**src/rtl/dmem_arb_pkg.sv**
```systemverilog
// Shared types and address map for the data-memory arbiter.
package dmem_arb_pkg;

  typedef enum logic [2:0] {
    IDLE,
    WR,
    RD,
    RESP,
    ERR
  } state_t;

  localparam int unsigned NUM_BANK_BASES = 3;
  localparam logic [31:0] BANK0_BASE     = 32'h0000_0000;
  localparam logic [31:0] BANK1_BASE     = 32'h0001_0000;
  localparam logic [31:0] BANK2_BASE     = 32'h0002_0000;
  localparam logic [31:0] BANK_SPAN      = 32'h0001_0000;

  // An address is mapped when its 64K-aligned base matches one of the first
  // bank_count bank bases; this implies addr[31:18]==0 and addr[17:16]<bank_count.
  function automatic logic addr_mapped(input logic [31:0] addr,
                                       input int unsigned bank_count);
    logic [31:0] base;
    logic [31:0] bases [NUM_BANK_BASES];
    logic        hit;
    base     = addr & ~(BANK_SPAN - 32'd1);
    bases[0] = BANK0_BASE;
    bases[1] = BANK1_BASE;
    bases[2] = BANK2_BASE;
    hit      = 1'b0;
    for (int unsigned b = 0; b < NUM_BANK_BASES; b++) begin
      if ((b < bank_count) && (base == bases[b])) begin
        hit = 1'b1;
      end
    end
    return hit;
  endfunction

endpackage

```
**src/rtl/rr_arbiter2.sv**
```systemverilog
// Two-way round-robin arbiter; last_grant advances only on an enabled grant.
module rr_arbiter2 (
  input  logic       clk,
  input  logic       rst,
  input  logic [1:0] req,
  input  logic       en,
  output logic [1:0] grant
);

  logic last_grant;

  // Grant a lone requester outright; on contention favour the one not served last.
  always_comb begin
    grant = '0;
    case (req)
      2'b01:   grant = 2'b01;
      2'b10:   grant = 2'b10;
      2'b11:   grant = last_grant ? 2'b01 : 2'b10;
      default: grant = '0;
    endcase
  end

  // Remember which requester won the most recent enabled arbitration.
  always_ff @(posedge clk) begin
    if (rst) begin
      last_grant <= 1'b1;
    end else if (en && (|req)) begin
      last_grant <= grant[1];
    end
  end

endmodule

```
**src/rtl/dmem_arbiter.sv**
```systemverilog
// Round-robin arbiter and sequencer for single-word accesses to the banked
// data memory: latches the winner's operands, strobes writes, waits out the
// read latency and returns data with a one-cycle ack.
module dmem_arbiter
  import dmem_arb_pkg::*;
#(
  parameter int unsigned ADDR_W     = 32,
  parameter int unsigned DATA_W     = 32,
  parameter int unsigned READ_LAT   = 2,
  parameter int unsigned BANK_COUNT = 3
) (
  input  logic              CLK,
  input  logic              RST,
  input  logic [1:0]        req_i,
  input  logic [1:0]        we_i,
  input  logic [ADDR_W-1:0] addr0_i,
  input  logic [ADDR_W-1:0] addr1_i,
  input  logic [DATA_W-1:0] wdata0_i,
  input  logic [DATA_W-1:0] wdata1_i,
  output logic [1:0]        ack_o,
  output logic              err_o,
  output logic [DATA_W-1:0] rdata_o,
  output logic [ADDR_W-1:0] mem_address_o,
  output logic [DATA_W-1:0] mem_data_o,
  output logic              mem_wren_o,
  input  logic [DATA_W-1:0] mem_data_i
);

  localparam int unsigned CNT_W = (READ_LAT > 1) ? $clog2(READ_LAT) : 1;
  localparam logic [CNT_W-1:0] CNT_LAST = CNT_W'(READ_LAT - 1);

  state_t            state_q, state_d;
  logic [CNT_W-1:0]  cnt_q;
  logic [ADDR_W-1:0] addr_q;
  logic [DATA_W-1:0] wdata_q;
  logic              we_q;
  logic [1:0]        gnt_q;

  logic [1:0]        grant;
  logic              arb_en;
  logic              sel;
  logic              sel_we;
  logic              sel_mapped;
  logic [ADDR_W-1:0] sel_addr;
  logic [DATA_W-1:0] sel_wdata;

  assign arb_en = (state_q == IDLE);

  rr_arbiter2 u_arb (
    .clk   (CLK),
    .rst   (RST),
    .req   (req_i),
    .en    (arb_en),
    .grant (grant)
  );

  // Steer the winning requester's operands toward the latch.
  always_comb begin
    sel        = grant[1];
    sel_addr   = sel ? addr1_i  : addr0_i;
    sel_wdata  = sel ? wdata1_i : wdata0_i;
    sel_we     = sel ? we_i[1]  : we_i[0];
    sel_mapped = addr_mapped(32'(sel_addr), BANK_COUNT);
  end

  // Next-state selection for the transaction sequencer.
  always_comb begin
    state_d = state_q;
    case (state_q)
      IDLE: begin
        if (|req_i) begin
          if (!sel_mapped) begin
            state_d = ERR;
          end else if (sel_we) begin
            state_d = WR;
          end else begin
            state_d = RD;
          end
        end
      end
      RD:      state_d = (cnt_q == CNT_LAST) ? RESP : RD;
      WR:      state_d = IDLE;
      RESP:    state_d = IDLE;
      ERR:     state_d = IDLE;
      default: state_d = IDLE;
    endcase
  end

  // State, read-latency counter and operand latch; operands freeze at grant.
  always_ff @(posedge CLK) begin
    if (RST) begin
      state_q <= IDLE;
      cnt_q   <= '0;
      addr_q  <= '0;
      wdata_q <= '0;
      we_q    <= 1'b0;
      gnt_q   <= '0;
    end else begin
      state_q <= state_d;
      cnt_q   <= (state_q == RD) ? cnt_q + 1'b1 : '0;
      if ((state_q == IDLE) && (|req_i)) begin
        addr_q  <= sel_addr;
        wdata_q <= sel_wdata;
        we_q    <= sel_we;
        gnt_q   <= grant;
      end
    end
  end

  // Per-state outputs: ack goes to the latched winner, data only while responding.
  always_comb begin
    ack_o      = '0;
    err_o      = 1'b0;
    rdata_o    = '0;
    mem_wren_o = 1'b0;
    case (state_q)
      WR: begin
        mem_wren_o = we_q;
        ack_o      = gnt_q;
      end
      RESP: begin
        ack_o   = gnt_q;
        rdata_o = mem_data_i;
      end
      ERR: begin
        ack_o = gnt_q;
        err_o = 1'b1;
      end
      default: ;
    endcase
  end

  assign mem_address_o = addr_q;
  assign mem_data_o    = wdata_q;

endmodule

```
**config.mk**
```make
export PLATFORM = ihp-sg13g2
export DESIGN_NAME = dmem_arbiter
export DESIGN_NICKNAME = d
export VERILOG_FILES = /design/src/rtl/dmem_arb_pkg.sv /design/src/rtl/rr_arbiter2.sv /design/src/rtl/dmem_arbiter.sv
export SDC_FILE = /design/constraint.sdc
export NUM_CORES = 1
export LEC_CHECK = 0
export ABC_AREA = 1
export BUFFER_PORTS_ARGS = -buffer_cell sg13g2_buf_2
export CORE_MARGIN = 22
export CORE_UTILIZATION = 45
export CTS_CLUSTER_SIZE = 6
export DETAILED_ROUTE_END_ITERATION = 16
export GPL_TIMING_DRIVEN = 0
export PLACE_DENSITY_LB_ADDON = 0.05
export SYNTH_ARGS = -nofsm -noshare
export SYNTH_HDL_FRONTEND = slang
export SYNTH_SLANG_ARGS = --single-unit
```
**constraint.sdc**
```tcl
create_clock -name CLK -period 1.55 [get_ports CLK]
set_clock_uncertainty 0.2 [all_clocks]
set_input_delay 0.0775 -clock CLK [delete_from_list [all_inputs] [get_ports CLK]]
set_output_delay 0.0775 -clock CLK [all_outputs]
set_load 0.1 [all_outputs]
```
==> results by group, run 1 <==
Run status
  – Outcome: complete, but fails checks
  – Violated checks: fanout limit, setup timing

Critical path
  – Slowest-stage cell, CP: dlygate4sd3_1
  – Buffers & Inverters on Critical Path: 5
  – Worst Path Arrival: 1.64 ns
  – CP Capture Type: flip-flop
  – Critical Path RT: 1.55 ns
  – Max FO, Critical Path: 8
  – Type of the worst setup path: input pin to flip-flop
  – Crit path cell chain: dlygate4sd3_1, buf_8, buf_2, buf_2, nand3b_1, nand2_1, nand2_2, nor2_2, nand2_2, nor2_2, buf_1, nand3_1, a21oi_1
  – Worst r2r src: u_arb.last_grant
  – Critical Path Max Stage Delay: 0.40 ns
  – Startpoint types: input pin
  – CP delay by family, top: buffers and inverters
  – Crit path launch: req_i[1]

Detailed routing
  – Via count: 6149
  – Initial DRC Count: 500
  – Final ANT Viol Nets: 0
  – Avg Vias per Cell: 6.028
  – Drt drc: 0
  – Pre-antenna DRT Iters: 4
  – Post-Route WL: 34.08 mm
  – WL per Instance: 33.41 µm

STA
  – Crit path time final: 1.639 ns
  – Max-fanout violation count: 1
  – Rel. slew slack: 90.39%
  – Worst Tran Pin Value: 0.2409 ns
  – Total negative slack: -0.1575 ns
  – Unrepaired setup endpoints after global routing: yes
  – Endpoints failing setup: 3
  – Post-route clock period utilization: 105.7%
  – Max-slew violation count: 0
  – Final Hold Fails: 0
  – Fmax achieved: 610.2 MHz
  – Setup ws final: -0.08871 ns

Global routing
  – Initial antenna violation count: 0
  – Total gr overflow: 0
  – First-pass GRT wire length: 45.41 mm
  – Vias in the first global route: 5706
  – GRT Util Overall: 14.51%
  – Largest net degree at the start of global routing: 17

Pwr
  – P_leak: 0.2600 µW
  – Tot Pwr: 5831 µW
  – Power Density: 426.3 nW/µm²
  – Maximum VDD drop: 8.402 mV

Final layout
  – Area Overhead vs Synth: 93.81%
  – Share of cells above drive strength 1: 36.67%
  – Design area: 13680 µm²
  – Nets: 1180
  – N_diodes: 0

Synthesis
  – Post-synthesis sequential area ratio: 49.97%
  – XOR/XNOR Fraction of Synth Area: 0%
  – Top-count cell post-synth: a21oi_1
  – Simple-gate portion of the synthesized area: 19.51%
  – Synth unique cells: 20
  – Synth Flop Type: dfrbpq_1
  – Synth Register Bits: 72
  – Post-Synthesis Cells: 477
  – Top cell type's share of synthesized area: 49.97%
  – Synth top area cells: dfrbpq_1 50%, a21oi_1 15%, o21ai_1 8.5%
  – Largest family of logic cells by synthesized area: compound AO/OA/AOI/OAI gates
  – Mean Syn Cell Area: 14.80 µm²
  – Mapped Area: 7058 µm²
  – Commonest cells in the netlist: 119 x a21oi_1, 76 x nand2_1, 72 x dfrbpq_1, 66 x o21ai_1, 34 x nor2b_1
  – Ys Warns: 1
  – Compound-cell area share of the yosys netlist: 24.14%
  – Multiplexer share of the synthesized area: 0%
  – Biggest area consumer among synthesized cells: dfrbpq_1

Run
  – Max-Cap Viols: 0

Placed design
  – Final GP Congestion: 0.6147
  – Pre-CTS setup slack: -0.1841 ns
  – Port buffer count: 264
  – DP HPWL: 20.67 mm
  – Placed instance area: 10260 µm²

Clocking
  – Worst-path clk slew: 0.04 ns
  – Clock tree buffer depth: 2
  – H-Tree Level Count: 4
  – Inserted Clock Buffers: 17
  – Worst skew pair latency: 0.34 ns
  – CTS root buffer: buf_4
  – CTS Sinks: 72
  – TritonCTS clock tree: done

Floorplanning
  – Rows: 32
  – TAP cells: 0
  – Initial Util: 46.75%
  – Die Area: 28640 µm²
  – Core Box Area: 15100 µm²
  – Die Y: 169.2 µm
  – Ports: 266
  – Die Span X: 169.2 µm

Worst hold path
  – Hold/Removal Path Class: input pin to flip-flop
  – Critical hold path startpoint: req_i[0]
power breakdown:
| group | switching, µW | internal, µW |
|---|---|---|
| Clock | 563 | 794 |
| Sequential | 69.4 | 2720 |
| Combinational | 1080 | 604 |
per-stage QoR:
step | hold slack (ns) | std cells | utilization (%)
5_1_grt | 0.006922 | 1020 | 90.61
3_3_place_gp | 0.02783 | 812 | 66.17
4_1_cts | 0.009204 | 1017 | 88.46
2_1_floorplan | -0.06978 | 548 | -
3_5_place_dp | 0.03732 | 850 | 67.99
6_report | 0.01454 | 1020 | 90.61
final timing paths:
path	to	slack [ns]	cells after the start
setup / recovery	state_q[1]	-0.09	13
setup reg to reg	state_q[1]	-0.06	11
hold reg to reg	cnt_q	0.08	1
hold / removal	mem_data_o[27]	0.01	6
logic make-up (layout without fill, tap and decap cells):
| family | after synthesis | after routing |
|---|---|---|
| DFF | 72 | 72 |
| AOI/OAI and AO/OA | 187 | 187 |
| buffers and inverters | 55 | 527 |
| and+or+nand+nor | 162 | 162 |
| other | 1 | 72 |
metal layers:
| metal | up-vias | global-route usage (%) | routed length (µm) |
|---|---|---|---|
| Metal4 | 6 | 1.898 | 3754 |
| Metal3 | 490 | 18.23 | 11920 |
| Metal2 | 2968 | 40.89 | 18380 |
| Metal5 | - | 0 | 14 |
| Metal1 | 2685 | - | - |
cell type report:
class | instances | area, µm²
timing repair buffer | 447 | 5476
sequential | 72 | 3533
multi-input combinational | 349 | 3244
fill | 407 | 1417
tie | 72 | 522.5
clock buffer | 17 | 391.9
buffer | 40 | 372.0
inverter | 15 | 96.16
clock inverter | 8 | 43.55
worst reg2reg max path, delay by kind of cell (launching register included):
family / cells / stage delay [ns]
buffers and inverters: 2 / 0.22
AND/OR/NAND/NOR: 8 / 0.77
AO/OA/AOI/OAI: 1 / 0.10
flip-flops: 1 / 0.19
sequential cells by signal, indices dropped and copies added (netlist names):
signal and count:
mem_data_o 32, state_q 3, mem_address_o 32, we_q 1, cnt_q 1, gnt_q 2, u_arb.last_grant 1
cells in the final DEF (no fill, tap or decap), drive strengths merged:
cell and count:
nand3b 11, a21o 2, nand2b 17, dlygate4sd3 139, nand2 79, tiehi 72
a21oi 119, inv 23, o21ai 66, nor2 8, buf 365, nor2b 34
nand3 8, nor3 5, dfrbpq 72
repair_timing:
item,4_1_cts,5_1_grt
pin swaps,1,6
hold buffers,139,1
endpoints found under the hold margin,72,2
setup endpoints to repair,82,86
gates cloned,0,0
setup buffers,3,3
resized for setup,62,75
(Power assumes the default switching activity.)
==> inputs of run 2 (changes only) <==
- CTS_BUF_LIST: not set -> sg13g2_buf_8
==> results by group, run 2 (synthesis gave the netlist of run 1 again) <==
Critical path
  – Startpoint types: input pin
  – RR Endpoint: mem_address_o[17]
  – Slowest-stage cell, CP: dlygate4sd3_1
  – Worst r2r src: u_arb.last_grant
  – R2R setup slack: -0.02 ns (+0.04 ns)
  – Most used cell, CP: dlygate4sd3_1
  – Buffers & Inverters on Critical Path: 6 (+1)
  – Crit path cell chain: dlygate4sd3_1, buf_2, inv_1, dlygate4sd3_1, buf_1, buf_8, o21ai_1, a21oi_1
  – Max FO, Critical Path: 8 (unchanged)
  – Critical Path RT: 1.44 ns (-0.11 ns)
  – Type of the worst setup path: input pin to flip-flop
  – CP delay by family, top: buffers and inverters
  – Worst Path Arrival: 1.46 ns (-0.18 ns)
  – R2R cell count: 8 (-3)
  – Critical Path Max Stage Delay: 0.40 ns (about the same)
  – CP Capture Type: flip-flop

Clocking
  – Inserted Clock Buffers: 17 (unchanged)
  – TritonCTS clock tree: done
  – H-Tree Level Count: 4 (unchanged)
  – Clock tree buffer depth: 2 (unchanged)
  – Worst-path clk slew: 0.03 ns (about the same)
  – CTS Sinks: 72 (unchanged)
  – CTS root buffer: buf_8
  – Worst skew pair latency: 0.22 ns (-0.12 ns)

Floorplanning
  – Initial Util: 46.75% (unchanged)
  – Ports: 266 (unchanged)
  – TAP cells: 0 (unchanged)
  – Rows: 32 (unchanged)
  – Die Span X: 169.2 µm (unchanged)
  – Die Y: 169.2 µm (unchanged)
  – Core Box Area: 15100 µm² (unchanged)
  – Die Area: 28640 µm² (unchanged)

Global routing
  – GRT Util Overall: 13.80% (-0.71 points)
  – Total gr overflow: 0 (unchanged)
  – First-pass GRT wire length: 43.52 mm (-4.2%)
  – Largest net degree at the start of global routing: 17 (unchanged)
  – GR Util Metal3: 18.35% (+0.12 points)
  – Metal2 Usage GRT: 38.01% (-2.9 points)
  – Vias in the first global route: 5612 (-1.6%)
  – GRT Metal4 Usage: 1.376% (-0.52 points)
  – GRT busiest layer: Metal2
  – Initial antenna violation count: 0 (unchanged)

Pwr
  – Maximum VDD drop: 10.95 mV (+30%)
  – Power Density: 430.0 nW/µm² (+0.87%)
  – Seq pwr share: 48.0% (about the same)
  – P_leak: 0.2637 µW (+1.4%)
  – Switching power: 1676 µW (-2.0%)
  – Clk pwr share: 23.5% (+0.2 points)
  – Combinational Power Share: 28.5% (-0.4 points)
  – Sw Share: 28.84% (-0.50 points)
  – Internal: 4135 µW (+0.36%)

Detailed routing
  – Drt drc: 0 (unchanged)
  – Initial DRC Count: 421 (-16%)
  – Post-Route WL: 32.02 mm (-6.0%)
  – Avg Vias per Cell: 5.712 (-5.2%)
  – Pre-antenna DRT Iters: 4 (unchanged)
  – Final ANT Viol Nets: 0 (unchanged)
  – Via count: 5798 (-5.7%)
  – WL per Instance: 31.55 µm (-5.6%)

STA
  – Post-route clock period utilization: 101.2% (-4.5 points)
  – Rel. slew slack: 90.65% (+0.25 points)
  – Final Hold Fails: 1 (+1)
  – Worst Tran Pin Value: 0.2345 ns (-0.006386 ns)
  – Crit path time final: 1.569 ns (-0.07003 ns)
  – Max-slew violation count: 0 (unchanged)
  – Max-fanout violation count: 1 (unchanged)
  – WHS: -0.01241 ns (-0.02696 ns)
  – Total negative slack: -0.07091 ns (+0.08655 ns)
  – Endpoints failing setup: 5 (+2)
  – Fmax achieved: 637.5 MHz (+4.5%)
  – Setup ws final: -0.01868 ns (+0.07003 ns)

Final layout
  – Share of cells above drive strength 1: 34.68% (-2.0 points)
  – Nets: 1175 (-0.42%)
  – FF/Latch Area: 3529 µm² (-0.10%)
  – Area Overhead vs Synth: 91.47%
  – Most common cell after layout, fill and taps aside: buf_2
  – Design area: 13510 µm² (-1.2%)
  – N_diodes: 0 (unchanged)
  – Most frequent cells in the layout: 259 x buf_2, 134 x dlygate4sd3_1, 117 x a21oi_1, 72 x tiehi
  – Fillers: 429 (+5.4%)
  – Final Util: 89.52% (-1.1 points)
  – Multi-input logic area: 3173 µm² (-2.2%)

Run
  – Max-Cap Viols: 0 (unchanged)

Worst hold path
  – Hold endpoint: we_q
  – Hold/Removal Path Class: input pin to flip-flop
  – Worst Hold Path Cells: 3 (-3)
  – Critical hold path startpoint: we_i[1]

Placed design
  – Pre-CTS setup slack: -0.1841 ns (unchanged)
  – Placed instance area: 10260 µm² (unchanged)
  – Port buffer count: 264 (unchanged)
  – Final GP Congestion: 0.6147 (unchanged)
  – DP HPWL: 20.67 mm (unchanged)

Run status
  – Outcome: complete, but fails checks
  – Violated checks: hold timing, fanout limit, setup timing
[run 2: timing repair]
item	CTS	global route
setup endpoints to repair	60	89
setup buffers	3	3
hold buffers	135	0
gates cloned	0	0
pin swaps	1	3
gates resized for setup	10	102
hold endpoints to repair	70	0
[run 2: worst max-delay path by stage]
| stage | startpoint | to | slack [ns] | depth (start not counted) |
|---|---|---|---|---|
| after floorplan | state_q[2] | mem_wren_o | -0.03 | 3 |
| after global placement | state_q[0] | mem_data_o[29] | 0.12 | 7 |
| final | RST | mem_address_o[7] | -0.02 | 8 |
| after detailed placement | state_q[0] | mem_data_o[20] | -0.18 | 9 |
| after global routing | state_q[0] | rdata_o[27] | -0.08 | 6 |
| after CTS | state_q[2] | rdata_o[30] | 0.0004 | 7 |
[run 2: worst reg2reg max path: stages (launching register included)]
cell and delay (ns):
dfrbpq_1 0.19, nand2_2 0.06, nand2_2 0.12, buf_8 0.11
buf_4 0.10, nand2b_1 0.05, nand2_1 0.09, dlygate4sd3_1 0.41
a21oi_1 0.09
[run 2: metal layers]
metal / vias up / routed length (µm)
Metal5: - / 0
Metal4: 0 / 2793
Metal3: 353 / 11520
Metal2: 2763 / 17710
Metal1: 2682 / -
[run 2: metrics by stage]
stage / instances / power, µW
floorplan: 548 / 3691
global placement: 812 / 4056
detailed placement: 850 / 4115
CTS: 1013 / 5702
global route: 1015 / 5968
finish: 1015 / 5811
[run 2: power groups by stage]
stage / registers, µW / clock network [µW] / logic, µW
floorplan: 3350 / 0 / 340
global placement: 2800 / 0 / 1260
detailed placement: 2800 / 0 / 1310
CTS: 2780 / 1360 / 1560
global route: 2800 / 1440 / 1730
finish: 2790 / 1360 / 1660
[run 2: area by class of cell]
class	count	area share (%)
repair buffers	442	39.72
clock inverters	8	0.3222
flip-flops and latches	72	26.11
plain buffers	40	2.846
inverters	15	0.6847
multi-input cells	349	23.48
clock buffers	17	2.967
tie cells	72	3.867
==> inputs of run 3 (changes only) <==
- SYNTH_HIERARCHICAL: not set -> 1
==> results by group, run 3 <==
STA
  – Post-route clock period utilization: 97.86% (-3.3 points)
  – Final Hold Fails: 0 (-1)
  – Worst Tran Pin Value: 0.2483 ns (+0.01379 ns)
  – Total negative slack: 0 ns (+0.07091 ns)
  – WHS: 0.02552 ns (+0.03793 ns)
  – Fmax achieved: 659.2 MHz (+3.4%)
  – Rel. slew slack: 90.10% (-0.55 points)
  – Max-fanout violation count: 1 (unchanged)
  – Max-slew violation count: 0 (unchanged)
  – Endpoints failing setup: 0 (-5)
  – Crit path time final: 1.517 ns (-0.05179 ns)

Floorplanning
  – Initial Util: 46.47% (-0.28 points)
  – Core Box Area: 16050 µm² (+6.3%)
  – Die Span X: 172.7 µm (+2.1%)
  – Die Y: 172.7 µm (+2.1%)
  – Ports: 266 (unchanged)
  – Die Area: 29840 µm² (+4.2%)
  – Rows: 33 (+3.1%)
  – TAP cells: 0 (unchanged)

Detailed routing
  – Metal3 Routed Length: 12.21 mm (+6.0%)
  – Post-Route WL: 30.91 mm (-3.5%)
  – Metal4 wire length: 2.384 mm (-15%)
  – Pre-antenna DRT Iters: 4 (unchanged)
  – Initial DRC Count: 414 (-1.7%)
  – WL per Instance: 30.10 µm (-4.6%)
  – Via count: 5695 (-1.8%)
  – Avg Vias per Cell: 5.545 (-2.9%)
  – Final ANT Viol Nets: 0 (unchanged)
  – Metal2 Wirelength: 16.31 mm (-7.9%)
  – Drt drc: 0 (unchanged)

Clocking
  – Clock tree buffer depth: 2 (unchanged)
  – CTS Sinks: 72 (unchanged)
  – H-Tree Level Count: 4 (unchanged)
  – TritonCTS clock tree: done
  – Inserted Clock Buffers: 17 (unchanged)
  – CTS root buffer: buf_8
  – Worst-path clk slew: 0.03 ns (about the same)
  – Worst skew pair latency: 0.23 ns (about the same)

Pwr
  – P_leak: 0.3066 µW (+16%)
  – Power Density: 423.0 nW/µm² (-1.6%)
  – Maximum VDD drop: 10.16 mV (-7.1%)
  – Tot Pwr: 5846 µW (+0.60%)

Final layout
  – Most frequent cells in the layout: 256 x buf_2, 130 x dlygate4sd3_1, 116 x a21oi_1, 75 x nor2b_1
  – Area Overhead vs Synth: 85.33%
  – Most common cell after layout, fill and taps aside: buf_2
  – Share of cells above drive strength 1: 36.12% (+1.4 points)
  – Nets: 1187 (+1.0%)
  – Design area: 13820 µm² (+2.3%)
  – Final Util: 86.13% (-3.4 points)
  – N_diodes: 0 (unchanged)

Run status
  – Violated checks: fanout limit
  – Outcome: complete, but fails checks

Critical path
  – Crit path launch: state_q[1]
  – R2R cell count: 9 (+1)
  – Worst Path Arrival: 1.24 ns (-0.22 ns)
  – CP endpoint: rdata_o[18]
  – R2R setup slack: 0.04 ns (+0.06 ns)
  – Startpoint types: flip-flop
  – CP Capture Type: primary output
  – Worst r2r src: u_arb/last_grant
  – RR Endpoint: mem_address_o[17]
  – Type of the worst setup path: flip-flop to primary output
  – Max FO, Critical Path: 8 (unchanged)
  – Critical Path RT: 1.27 ns (-0.17 ns)

Synthesis
  – Synth unique cells: 25 (+25%)
  – Ys Warns: 4 (+3)
  – Synth Flop Type: dfrbpq_1
  – Synth top area cells: dfrbpq_1 47%, a21oi_1 15%, nor2b_1 9.9%
  – Mapped Area: 7457 µm² (+5.7%)
  – Post-Synthesis Cells: 493 (+3.4%)
  – Biggest area consumer among synthesized cells: dfrbpq_1
  – Synth Register Bits: 72 (unchanged)
  – Top cell type's share of synthesized area: 47.30% (-2.7 points)
  – Top-count cell post-synth: a21oi_1
  – Mean Syn Cell Area: 15.13 µm² (+2.2%)
  – Post-synthesis sequential area ratio: 47.30% (-2.7 points)
  – Commonest cells in the netlist: 120 x a21oi_1, 81 x nor2b_1, 72 x dfrbpq_1, 72 x o21ai_1, 38 x nand2_1

Global routing
  – First-pass GRT wire length: 41.51 mm (-4.6%)
  – GRT Util Overall: 12.93% (-0.86 points)
  – Total gr overflow: 0 (unchanged)
  – Initial antenna violation count: 0 (unchanged)
  – Vias in the first global route: 5461 (-2.7%)
  – Largest net degree at the start of global routing: 17 (unchanged)

Worst hold path
  – Hold/Removal Path Class: input pin to flip-flop

Placed design
  – DP HPWL: 20.02 mm (-3.1%)
  – Port buffer count: 265 (+0.38%)
  – Placed instance area: 10670 µm² (+3.9%)
  – Final GP Congestion: 0.5662 (-7.9%)

Run
  – Max-Cap Viols: 0 (unchanged)
[run 3: cell count changes in the layout (fill, tap and decap cells not counted), sizes merged, moves of 2 or more]
| cell | change |
|---|---|
| inv | +15 |
| o21ai | +6 |
| nand2 | -31 |
| nor2 | +5 |
| nor2b | +47 |
| nand2b | -14 |
| nand3b | -10 |
| dlygate4sd3 | -4 |
| nor3 | -2 |
[run 3: layer usage]
layer	global-route usage (%)	vias up	part of all wire, %
Metal5	0	-	0
Metal4	1.480	0	7.7
Metal3	17.97	319	40
Metal2	34.47	2686	53
Metal1	-	2690	-
[run 3: worst min path at each step]
stage | depth (start not counted) | slack [ns] | endpoint | startpoint
6_report | 5 | 0.03 | mem_address_o[18] | addr1_i[18]
5_1_grt | 3 | 0.04 | we_q | we_i[1]
4_1_cts | 5 | 0.0002 | mem_address_o[18] | addr1_i[18]
3_5_place_dp | 2 | 0.04 | cnt_q | RST
3_3_place_gp | 2 | 0.03 | cnt_q | RST
2_1_floorplan | 1 | -0.06 | cnt_q | RST
[run 3: cell type report]
type,instances,area [µm²]
buffer,39,609.6
clock buffer,17,401.0
tie,72,522.5
inverter,30,183.3
fill,521,2226
timing repair buffer,439,5291
multi-input combinational,350,3237
clock inverter,8,43.55
sequential,72,3533
[run 3: logic make-up (layout without fill, tap and decap cells)]
kind of cell	after synthesis	count (layout)	share of synthesized area [%]
other	2	72	0.1946
DFF	72	72	47.30
AOI/OAI and AO/OA	193	193	23.53
and+or+nand+nor	157	157	18.42
buffers and inverters	69	533	10.56
[run 3: what timing repair did]
| item | CTS | global route |
|---|---|---|
| setup buffers | 3 | 2 |
| hold endpoints to repair | 68 | 0 |
| setup endpoints to repair | 83 | 66 |
| resized for setup | 43 | 61 |
| hold buffers | 131 | 0 |
| pin swaps | 5 | 6 |
[run 3: worst max-delay path: stages, from the launching register on]
cell and delay (ns):
dfrbpq_1 0.24, nand3_1 0.11, buf_1 0.12, buf_1 0.10, buf_2 0.14, nor2b_1 0.10, buf_4 0.20
[run 3: metrics by stage]
stage / instances / setup slack [ns]
2_1_floorplan: 563 / 0.004603
3_3_place_gp: 828 / 0.1298
3_5_place_dp: 866 / -0.4274
4_1_cts: 1025 / 0.001078
5_1_grt: 1027 / -0.06655
6_report: 1027 / 0.03310
[run 3: power by group]
group / internal [µW] / switching, µW
Combinational: 644 / 1060
Clock: 813 / 544
Sequential: 2730 / 63.3
Total: 4180 / 1660
